**src/rtl/d_cache_ctrl_pkg.sv**
```systemverilog
// Shared constants for the L1 data cache controller: default timing, address
// field widths, FSM state encoding and a saturating counter helper.
package d_cache_ctrl_pkg;

  localparam int DEF_MEM_LATENCY = 2;
  localparam int DEF_WORD_W      = 16;
  localparam int OFFSET_W        = 2;
  localparam int INDEX_W         = 2;
  localparam int TAG_W           = 12;

  typedef enum logic [1:0] {
    IDLE    = 2'd0,
    RD_MISS = 2'd1,
    WR_THRU = 2'd2
  } state_e;

  function automatic logic [15:0] sat_inc16(input logic [15:0] v);
    return (v == 16'hFFFF) ? v : v + 16'd1;
  endfunction

endpackage

```
**src/rtl/d_cache_array.sv**
```systemverilog
// Valid/tag/data storage for the direct-mapped cache: one async read port,
// a full-line fill port and a single-word write port.
module d_cache_array
  import d_cache_ctrl_pkg::*;
#(
  parameter int WORD_W         = DEF_WORD_W,
  parameter int NUM_LINES      = 1 << INDEX_W,
  parameter int WORDS_PER_LINE = 1 << OFFSET_W,
  parameter int TAG_BITS       = TAG_W
) (
  input  logic                               clk,
  input  logic                               reset_n,
  input  logic [$clog2(NUM_LINES)-1:0]       rd_index,
  output logic                               rd_valid,
  output logic [TAG_BITS-1:0]                rd_tag,
  output logic [WORD_W*WORDS_PER_LINE-1:0]   rd_line,
  input  logic                               fill_en,
  input  logic [$clog2(NUM_LINES)-1:0]       fill_index,
  input  logic [TAG_BITS-1:0]                fill_tag,
  input  logic [WORD_W*WORDS_PER_LINE-1:0]   fill_line,
  input  logic                               wr_en,
  input  logic [$clog2(NUM_LINES)-1:0]       wr_index,
  input  logic [$clog2(WORDS_PER_LINE)-1:0]  wr_offset,
  input  logic [WORD_W-1:0]                  wr_data
);

  localparam int LINE_W = WORD_W * WORDS_PER_LINE;

  logic [NUM_LINES-1:0] valid_q;
  logic [NUM_LINES-1:0] valid_d;
  logic [TAG_BITS-1:0]  tag_q  [NUM_LINES];
  logic [LINE_W-1:0]    data_q [NUM_LINES];

  assign rd_valid = valid_q[rd_index];
  assign rd_tag   = tag_q[rd_index];
  assign rd_line  = data_q[rd_index];

  always_comb begin
    valid_d = valid_q;
    if (fill_en) valid_d[fill_index] = 1'b1;
  end

  always_ff @(posedge clk or negedge reset_n) begin
    if (!reset_n) valid_q <= '0;
    else          valid_q <= valid_d;
  end

  // Tag and data contents survive reset; only the valid bits are cleared.
  always_ff @(posedge clk) begin
    if (fill_en) begin
      tag_q[fill_index]  <= fill_tag;
      data_q[fill_index] <= fill_line;
    end
    if (wr_en) data_q[wr_index][int'(wr_offset)*WORD_W +: WORD_W] <= wr_data;
  end

endmodule

```
**src/rtl/d_cache_ctrl.sv**
```systemverilog
// Direct-mapped, write-through, no-write-allocate L1 data cache controller
// with zero-cycle read hits and fixed-latency block fills / word writes.
module d_cache_ctrl
  import d_cache_ctrl_pkg::*;
#(
  parameter int MEM_LATENCY    = DEF_MEM_LATENCY,
  parameter int WORD_W         = DEF_WORD_W,
  parameter int NUM_LINES      = 1 << INDEX_W,
  parameter int WORDS_PER_LINE = 1 << OFFSET_W
) (
  input  logic                              clk,
  input  logic                              reset_n,
  input  logic                              d_read_req,
  input  logic                              d_write_req,
  input  logic [WORD_W-1:0]                 d_addr,
  input  logic [WORD_W-1:0]                 d_wdata,
  output logic [WORD_W-1:0]                 d_rdata,
  output logic                              d_read_ready,
  output logic                              d_write_done,
  output logic                              mem_read,
  output logic                              mem_write,
  output logic [WORD_W-1:0]                 mem_addr,
  output logic [WORD_W-1:0]                 mem_wdata,
  input  logic [WORD_W*WORDS_PER_LINE-1:0]  mem_rblock,
  output logic [15:0]                       hit_count,
  output logic [15:0]                       miss_count
);

  localparam int OFF_BITS = $clog2(WORDS_PER_LINE);
  localparam int IDX_BITS = $clog2(NUM_LINES);
  localparam int TAG_BITS = WORD_W - OFF_BITS - IDX_BITS;
  localparam int LINE_W   = WORD_W * WORDS_PER_LINE;
  localparam logic [2:0] LAT = 3'(MEM_LATENCY);

  state_e              state_q, state_d;
  logic [1:0]          cnt_q, cnt_d;
  logic [WORD_W-1:0]   addr_q, addr_d;
  logic [WORD_W-1:0]   wdata_q, wdata_d;
  logic [15:0]         hit_q, hit_d;
  logic [15:0]         miss_q, miss_d;

  logic [TAG_BITS-1:0] req_tag;
  logic [IDX_BITS-1:0] req_index;
  logic [OFF_BITS-1:0] req_offset;
  logic                rd_valid;
  logic [TAG_BITS-1:0] rd_tag;
  logic [LINE_W-1:0]   rd_line;
  logic                hit;
  logic                done;
  logic                fill_en;
  logic                wr_en;

  assign req_tag    = d_addr[WORD_W-1 -: TAG_BITS];
  assign req_index  = d_addr[OFF_BITS +: IDX_BITS];
  assign req_offset = d_addr[OFF_BITS-1:0];
  assign hit        = rd_valid && (rd_tag == req_tag);
  assign done       = ({1'b0, cnt_q} + 3'd1) == LAT;

  d_cache_array #(
    .WORD_W         (WORD_W),
    .NUM_LINES      (NUM_LINES),
    .WORDS_PER_LINE (WORDS_PER_LINE),
    .TAG_BITS       (TAG_BITS)
  ) u_array (
    .clk        (clk),
    .reset_n    (reset_n),
    .rd_index   (req_index),
    .rd_valid   (rd_valid),
    .rd_tag     (rd_tag),
    .rd_line    (rd_line),
    .fill_en    (fill_en),
    .fill_index (addr_q[OFF_BITS +: IDX_BITS]),
    .fill_tag   (addr_q[WORD_W-1 -: TAG_BITS]),
    .fill_line  (mem_rblock),
    .wr_en      (wr_en),
    .wr_index   (req_index),
    .wr_offset  (req_offset),
    .wr_data    (d_wdata)
  );

  // The request address and store data are latched on entry so that a
  // transaction runs to completion even if the pipeline drops its request.
  always_comb begin
    state_d      = state_q;
    cnt_d        = cnt_q;
    addr_d       = addr_q;
    wdata_d      = wdata_q;
    hit_d        = hit_q;
    miss_d       = miss_q;
    d_rdata      = '0;
    d_read_ready = 1'b0;
    d_write_done = 1'b0;
    mem_read     = 1'b0;
    mem_write    = 1'b0;
    mem_addr     = '0;
    mem_wdata    = '0;
    fill_en      = 1'b0;
    wr_en        = 1'b0;

    unique case (state_q)
      IDLE: begin
        if (d_write_req) begin
          addr_d  = d_addr;
          wdata_d = d_wdata;
          wr_en   = hit;
          state_d = WR_THRU;
        end else if (d_read_req) begin
          if (hit) begin
            d_read_ready = 1'b1;
            d_rdata      = rd_line[int'(req_offset)*WORD_W +: WORD_W];
            hit_d        = sat_inc16(hit_q);
          end else begin
            addr_d  = d_addr;
            miss_d  = sat_inc16(miss_q);
            state_d = RD_MISS;
          end
        end
      end
      RD_MISS: begin
        mem_read = 1'b1;
        mem_addr = {addr_q[WORD_W-1:OFF_BITS], {OFF_BITS{1'b0}}};
        if (done) begin
          fill_en = 1'b1;
          cnt_d   = '0;
          state_d = IDLE;
        end else begin
          cnt_d = cnt_q + 2'd1;
        end
      end
      WR_THRU: begin
        mem_write = 1'b1;
        mem_addr  = addr_q;
        mem_wdata = wdata_q;
        if (done) begin
          d_write_done = 1'b1;
          cnt_d        = '0;
          state_d      = IDLE;
        end else begin
          cnt_d = cnt_q + 2'd1;
        end
      end
      default: state_d = IDLE;
    endcase
  end

  always_ff @(posedge clk or negedge reset_n) begin
    if (!reset_n) begin
      state_q <= IDLE;
      cnt_q   <= '0;
      addr_q  <= '0;
      wdata_q <= '0;
      hit_q   <= '0;
      miss_q  <= '0;
    end else begin
      state_q <= state_d;
      cnt_q   <= cnt_d;
      addr_q  <= addr_d;
      wdata_q <= wdata_d;
      hit_q   <= hit_d;
      miss_q  <= miss_d;
    end
  end

  assign hit_count  = hit_q;
  assign miss_count = miss_q;

endmodule

```
**config.mk**
```make
export PLATFORM = ihp-sg13g2
export DESIGN_NAME = d_cache_ctrl
export DESIGN_NICKNAME = d
export VERILOG_FILES = /design/src/rtl/d_cache_ctrl_pkg.sv /design/src/rtl/d_cache_array.sv /design/src/rtl/d_cache_ctrl.sv
export SDC_FILE = /design/constraint.sdc
export NUM_CORES = 1
export LEC_CHECK = 0
export BUFFER_PORTS_ARGS = -buffer_cell sg13g2_buf_4
export CAP_MARGIN = 15
export CORE_MARGIN = 20
export CORE_UTILIZATION = 60
export DETAILED_ROUTE_END_ITERATION = 8
export PLACE_DENSITY_LB_ADDON = 0.1
export SLEW_MARGIN = 20
export SYNTH_ARGS = -nofsm -noshare
export SYNTH_HDL_FRONTEND = slang
export SYNTH_SLANG_ARGS = --single-unit
export TNS_END_PERCENT = 50
```
**constraint.sdc**
```tcl
create_clock -name clk -period 3.15 [get_ports clk]
set_input_delay 0.4725 -clock clk [delete_from_list [all_inputs] [get_ports clk]]
set_output_delay 0.4725 -clock clk [all_outputs]
set_load 0.1 [all_outputs]
```
==> impl_metrics.csv, run 1 <==
group,metric,value,unit
outcome,status,"finished, final reports clean",
timing,fin_skew,0.00768,ns
setup_path,path_max_fanout,8,
setup_path,rr_startpoint,"u_array.tag_q[3][1]$_DFFE_PP_",
power_and_ir_drop,powerDensity,439,mW/mm^2
clock_tree,post-cts-setup-buffer-count,0,
hold_path,holdPathEnd,"cnt_q[1]$_DFFE_PN0P_",
layout,fillers,2359,
global_route,metal4_usage,0.0918,%
timing,drv_fanout,0,
setup_path,worstSetupPathType,"in2out",
drt,via_per_inst,6.06,
timing,timing.setup.tns,0,ns
drt,dr_total_vias,11600,
clock_tree,cts_max_level,3,
synth,synth_top_area_share,52.4,%
global_route,grt_max_degree,9,
layout,final_common_cell,"dfrbpq_1",
flow_run,cap_violations,0,
setup_path,r2r_slack,0.78,ns
global_route,grt_pass1_vias,12800,
setup_path,cp.required,2.68,ns
clock_tree,clock-sinks,376,
synth,yosysSeqAreaShare,52.4,%
timing,rsz0062_at_grt,"no",
layout,nets,2012,
drt,detail_route.wl_per_cell,36.0,um
layout,antenna_cells,0,
drt,routed_wirelength,68900,um
synth,synth_area,0.0351,mm^2
die,io_pins,184,
layout,area_delta_synth_final,16.5,%
global_route,grt_use_metal2,26.7,%
hold_path,hold_path.class,"reg2reg",
timing,fin_crit,2.94,ns
clock_tree,hold_buffers,0,
setup_path,arrival,2.46,ns
place,place_hpwl,54000,um
synth,ys_warn_count,1,
setup_path,critPathLaunchType,"primary input",
synth,synth_area_leader_cell,"dfrbpq_1",
global_route,grt_usage,11.3,%
die,initial_core_util,61.1,%
die,fp.coreArea,0.0575,mm^2
hold_path,hold_start,"cnt_q[1]$_DFFE_PN0P_",
place,portBuffers,183,
die,rows,63,
synth,syn_avg_cell_area,25.1,um^2
global_route,grt_pass1_wl,102000,um
drt,drc,0,
drt,drtIter0Drc,460,
timing,holdWs,0.265,ns
drt,drt_pre_antenna_iters,4,
timing,worst_pin_slew,0.590,ns
global_route,busiest_layer,"Metal2",
layout,drive_above_1_share,17.1,%
die,die_w,282,um
power_and_ir_drop,p_leak,1.36,uW
drt,ant_nets,0,
timing,hold_viol_final,0,
clock_tree,cts_repair_resize_count,0,
timing,drv_slew,0,
clock_tree,cts_root_buf,"buf_8",
power_and_ir_drop,irDropWorstVdd,6.28,mV
layout,fin_area,0.0409,mm^2
die,die_area,0.0795,mm^2
place,postPlaceCellArea,0.0385,mm^2
setup_path,rr_worst_depth,10,
global_route,grt_overflow_total,0,
synth,dominantRegCellSynth,"dfrbpq_1",
timing,setup_viol,0,
die,fp.dieH,282,um
clock_tree,clk_pin_slew,0.03,ns
place,gp_congestion,0.552,
clock_tree,insertion_delay,0.33,ns
synth,synthDistinctLibCells,38,
setup_path,r2r_end,"u_array.data_q[2][37]$_DFFE_PP_",
timing,fin_crit_sh,93.2,%
timing,timing.slew.headroom,76.5,%
die,n_tap_cell,0,
global_route,antenna_found_initial,0,
layout,layout_common_cells,"dfrbpq_1, mux2_1, tiehi, buf_4, buf_1",
timing,fmax,341,MHz
hold_path,holdPathStages,2,
clock_tree,cts_buffer_depth,3,
synth,synth.area.top_cells,"dfrbpq_1, mux2_1, mux4_1",
clock_tree,cts_buffers,56,
global_route,metal3_usage,19.1,%
synth,syn_inst,1402,
synth,ys_ff_latch,376,
setup_path,endpoint_kind,"primary output",
clock_tree,tritoncts,"done",
report_power, final:
| part | switching (uW) | internal, uW |
|---|---|---|
| clock | 1360 | 2410 |
| sequential | 785 | 9310 |
| combinational | 2010 | 2100 |
| total | 4150 | 13800 |
flip-flops by register name, indices dropped and copies added (netlist names):
| register | count |
|---|---|
| u_array.data_q | 256 |
| miss_count | 16 |
| wdata_q | 16 |
| state_q | 2 |
| addr_q | 16 |
| u_array.valid_q | 4 |
| hit_count | 16 |
| cnt_q | 2 |
| u_array.tag_q | 48 |
synth_stat cells, types with 4 or more instances:
cell,number
dfrbpq_1,376
mux2_1,351
and2_1,86
mux4_1,86
buf_1,73
mux2_2,49
o21ai_1,39
nor2_1,37
buf_2,33
nand2_1,32
xnor2_1,26
nor2b_1,24
inv_1,23
buf_16,21
buf_4,16
buf_8,16
a21oi_2,14
nand4_1,14
nor3_1,14
xor2_1,14
nand3_1,10
nand2b_1,9
or2_1,7
a21oi_1,6
nor3_2,5
and4_1,4
cell type report:
cell class	count	area, um^2	share of cell area (%)
timing repair buffer	308	3580	8.76
inverter	24	132	0.324
multi-input combinational	842	14200	34.6
clock buffer	57	2390	5.84
tie	304	2210	5.39
sequential	376	18400	45.0
cell families (layout without fill, tap and decap cells):
logic type,Yosys count,count (layout),share of synthesized area [%]
buf+inv,183,389,7.19
mux,486,486,30.2
xor+xnor,40,40,1.65
compound gates,62,62,1.84
simple gates,254,254,6.60
flops,376,376,52.4
other cells,1,304,0.0207
stage by stage:
stage	setup slack [ns]	util, %	total power [uW]	instances
after CTS	0.186	71.1	18000	1911
final	0.214	71.1	18000	1911
after global placement	0.201	67.0	14100	1854
after detailed placement	0.189	67.0	14200	1854
after global routing	0.0959	71.1	18600	1911
after floorplan	0.424	-	13100	1705
worst max-delay path, cell delays in order:
cell     delay [ns]
buf_4          0.11
buf_1          0.19
buf_1          0.32
buf_1          0.44
mux4_1         0.32
mux4_1         0.20
nor2b_1        0.17
buf_4          0.21
worst max-delay path by stage:
stage | start | endpoint | cells after the start
6_report | d_addr[2] | d_rdata[5] | 8
5_1_grt | d_addr[2] | d_rdata[15] | 13
4_1_cts | d_addr[2] | d_rdata[5] | 8
3_5_place_dp | d_addr[2] | u_array.data_q[2][35]$_DFFE_PP_ | 13
3_3_place_gp | d_addr[2] | d_rdata[5] | 8
2_1_floorplan | d_addr[2] | d_rdata[14] | 8
routing by layer:
layer | vias to the layer above | wire length (um)
Metal5 | - | 0
Metal4 | 0 | 1580
Metal3 | 146 | 32300
Metal2 | 5385 | 35000
Metal1 | 6047 | -
Note: power is estimated with default switching activity, not from simulation.
==> inputs of run 2 (changes only) <==
--- a/config.mk
+++ b/config.mk
@@ -14,5 +14,6 @@
 export SLEW_MARGIN = 20
 export SYNTH_ARGS = -nofsm -noshare
 export SYNTH_HDL_FRONTEND = slang
+export SYNTH_HIERARCHICAL = 1
 export SYNTH_SLANG_ARGS = --single-unit
 export TNS_END_PERCENT = 50
==> run 2 against run 1 <==
  * Synthesized cell count is 26% higher
  * Critical path depth unchanged
  * Clock skew increased by 0.0058 ns
  * Via count up 31%
  * Maximum frequency decreased by 0.58%
  * Combinational power is 15% higher
  * Synthesized area increased by 6.0%
  * Non-clock buffer count rose by 110
  * Register-to-register slack lost 0.05 ns
  * Clock power about the same
==> impl_metrics.csv, run 2 <==
group,metric,value,unit
outcome,status,"finished, final reports clean",
layout,area_delta_synth_final,18.3,%
clock_tree,cts_buffers,56,
clock_tree,cts_root_buf,"buf_8",
timing,fmax,339,MHz
setup_path,path_max_fanout,8,
global_route,grt_usage,12.6,%
power_and_ir_drop,switching_share,24.4,%
global_route,grt_overflow_total,0,
drt,drc,0,
die,die_area,0.0835,mm^2
hold_path,hold_start,"u_array/valid_q[1]$_DFFE_PN0P_",
timing,rsz0062_at_grt,"no",
synth,yosysSeqAreaShare,49.5,%
clock_tree,clock-sinks,376,
synth,synthDistinctLibCells,36,
setup_path,endpoint_kind,"primary output",
timing,drv_fanout,0,
synth,ys_ff_latch,376,
hold_path,holdPathEnd,"u_array/valid_q[1]$_DFFE_PN0P_",
drt,dr_total_vias,15100,
synth,dominantRegCellSynth,"dfrbpq_1",
power_and_ir_drop,p_leak,1.39,uW
setup_path,worstSetupPathType,"in2out",
global_route,antenna_found_initial,0,
timing,fin_crit_sh,93.8,%
global_route,grt_use_metal2,31.4,%
power_and_ir_drop,internal_power,14100,uW
drt,ant_nets,0,
place,place_hpwl,63400,um
synth,synth_area,0.0372,mm^2
setup_path,critPathLaunchType,"primary input",
clock_tree,post-cts-setup-buffer-count,0,
timing,worst_pin_slew,0.553,ns
synth,synth_common_cells,"dfrbpq_1, mux2_1, and2_1",
power_and_ir_drop,p_comb_share,25.3,%
synth,syn_avg_cell_area,21.1,um^2
power_and_ir_drop,clockPowerShare,20.4,%
synth,synth.area.top_cells,"dfrbpq_1, mux2_1, mux4_1",
setup_path,r2r_slack,0.73,ns
synth,synth_area_leader_cell,"dfrbpq_1",
place,dp.cells,2308,
layout,final_common_cell,"dfrbpq_1",
clock_tree,hold_buffers,0,
die,fp.coreArea,0.0611,mm^2
place,gp_congestion,0.560,
layout,largest_reg_flops,256,
clock_tree,insertion_delay,0.33,ns
layout,regMostFlops,"u_array/data_q",
timing,hold_viol_final,0,
drt,detail_route.wl_per_cell,34.5,um
setup_path,rr_startpoint,"u_array/tag_q[3][4]$_DFFE_PP_",
global_route,grt_max_degree,9,
place,portBuffers,183,
global_route,grt_pass1_vias,15600,
drt,drtIter0Drc,882,
layout,top_regs,"u_array/data_q: 256 flops, u_array/tag_q: 48 flops",
drt,via_per_inst,6.40,
die,initial_core_util,60.9,%
setup_path,rr_worst_depth,11,
layout,multiInputGateArea,0.0165,mm^2
die,fp.dieH,289,um
flow_run,cap_violations,0,
setup_path,arrival,2.48,ns
layout,antenna_cells,0,
clock_tree,cts_buffer_depth,3,
layout,drive_above_1_share,12.1,%
synth,ys_warn_count,4,
die,die_w,289,um
power_and_ir_drop,irDropWorstVdd,6.52,mV
global_route,metal3_usage,20.0,%
layout,regArea,0.0184,mm^2
timing,fin_skew,0.0135,ns
layout,utilization,72.1,%
drt,routed_wirelength,81700,um
setup_path,r2r_end,"u_array/data_q[3][45]$_DFFE_PP_",
synth,synth_top_area_share,49.5,%
hold_path,hold_path.class,"reg2reg",
setup_path,cp.required,2.68,ns
power_and_ir_drop,switchingPower,4540,uW
timing,timing.setup.tns,0,ns
hold_path,holdPathStages,1,
clock_tree,cts_repair_resize_count,0,
clock_tree,cts_max_level,3,
layout,stdcell_count,2365,
die,n_tap_cell,0,
timing,setup_viol,0,
die,io_pins,184,
global_route,grt_pass1_wl,122000,um
drt,drt_pre_antenna_iters,7,
timing,fin_crit,2.95,ns
die,rows,65,
layout,fillers,2608,
global_route,busiest_layer,"Metal2",
power_and_ir_drop,powerDensity,423,mW/mm^2
layout,layout_common_cells,"dfrbpq_1, mux2_1, tiehi, and2_1, buf_1",
power_and_ir_drop,power_frac_seq,54.3,%
global_route,metal4_usage,0.267,%
layout,nets,2466,
timing,drv_slew,0,
clock_tree,clk_pin_slew,0.03,ns
synth,yosysMostFrequentCell,"dfrbpq_1",
synth,syn_inst,1765,
clock_tree,tritoncts,"done",
timing,timing.slew.headroom,78.0,%
-- run 2: worst max-delay path by stage --
stage	startpoint	slack, ns	end
floorplan	d_addr[2]	0.26	d_rdata[10]
global placement	d_addr[2]	0.11	d_rdata[8]
detailed placement	d_addr[2]	0.08	d_rdata[8]
CTS	d_addr[2]	0.07	d_rdata[8]
global route	d_addr[2]	0.09	d_rdata[4]
finish	d_addr[2]	0.20	d_rdata[1]
-- run 2: kinds of logic (layout without fill, tap and decap cells) --
logic type,count (synthesis),in the layout,share of synthesized area (%)
multiplexers,400,400,24.5
XOR/XNOR,38,38,1.48
buffers and inverters,186,483,6.23
other,1,304,0.0195
AO/OA/AOI/OAI,299,299,7.30
flip-flops,376,376,49.5
AND/OR/NAND/NOR,465,465,11.0
-- run 2: power by group through the flow --
stage	logic (uW)	clock network [uW]	registers (uW)
after CTS	4700	3800	10100
final	4720	3800	10100
after detailed placement	4650	0	10200
after global placement	4560	0	10100
after floorplan	3600	0	9890
after global routing	5030	3960	10200
-- run 2: routing by layer --
layer,vias to the layer above,wire [um]
Metal1,7534,-
Metal2,7165,41700
Metal3,442,36400
Metal4,3,3480
Metal5,-,49
-- run 2: layout make-up --
| class | count | area share, % |
|---|---|---|
| sequential | 376 | 41.8 |
| inverter | 8 | 0.0989 |
| timing repair buffer | 418 | 10.2 |
| multi-input combinational | 1202 | 37.4 |
| tie | 304 | 5.01 |
| clock buffer | 57 | 5.43 |
-- run 2: per-stage QoR --
step	instance area (um^2)	total power (uW)	hold WS (ns)	worst slack, ns
2_1_floorplan	39400	13500	0.254	0.258
3_3_place_gp	41600	14700	0.262	0.114
3_5_place_dp	41600	14800	0.276	0.0760
4_1_cts	44000	18600	0.283	0.0748
5_1_grt	44000	19200	0.281	0.0855
6_report	44000	18600	0.283	0.197
-- run 2: worst max-delay path, cell delays in order --
cell	delay (ns)
buf_4	0.13
buf_1	0.29
buf_1	0.38
buf_1	0.34
mux4_1	0.34
mux4_1	0.28
and2_1	0.11
buf_4	0.14
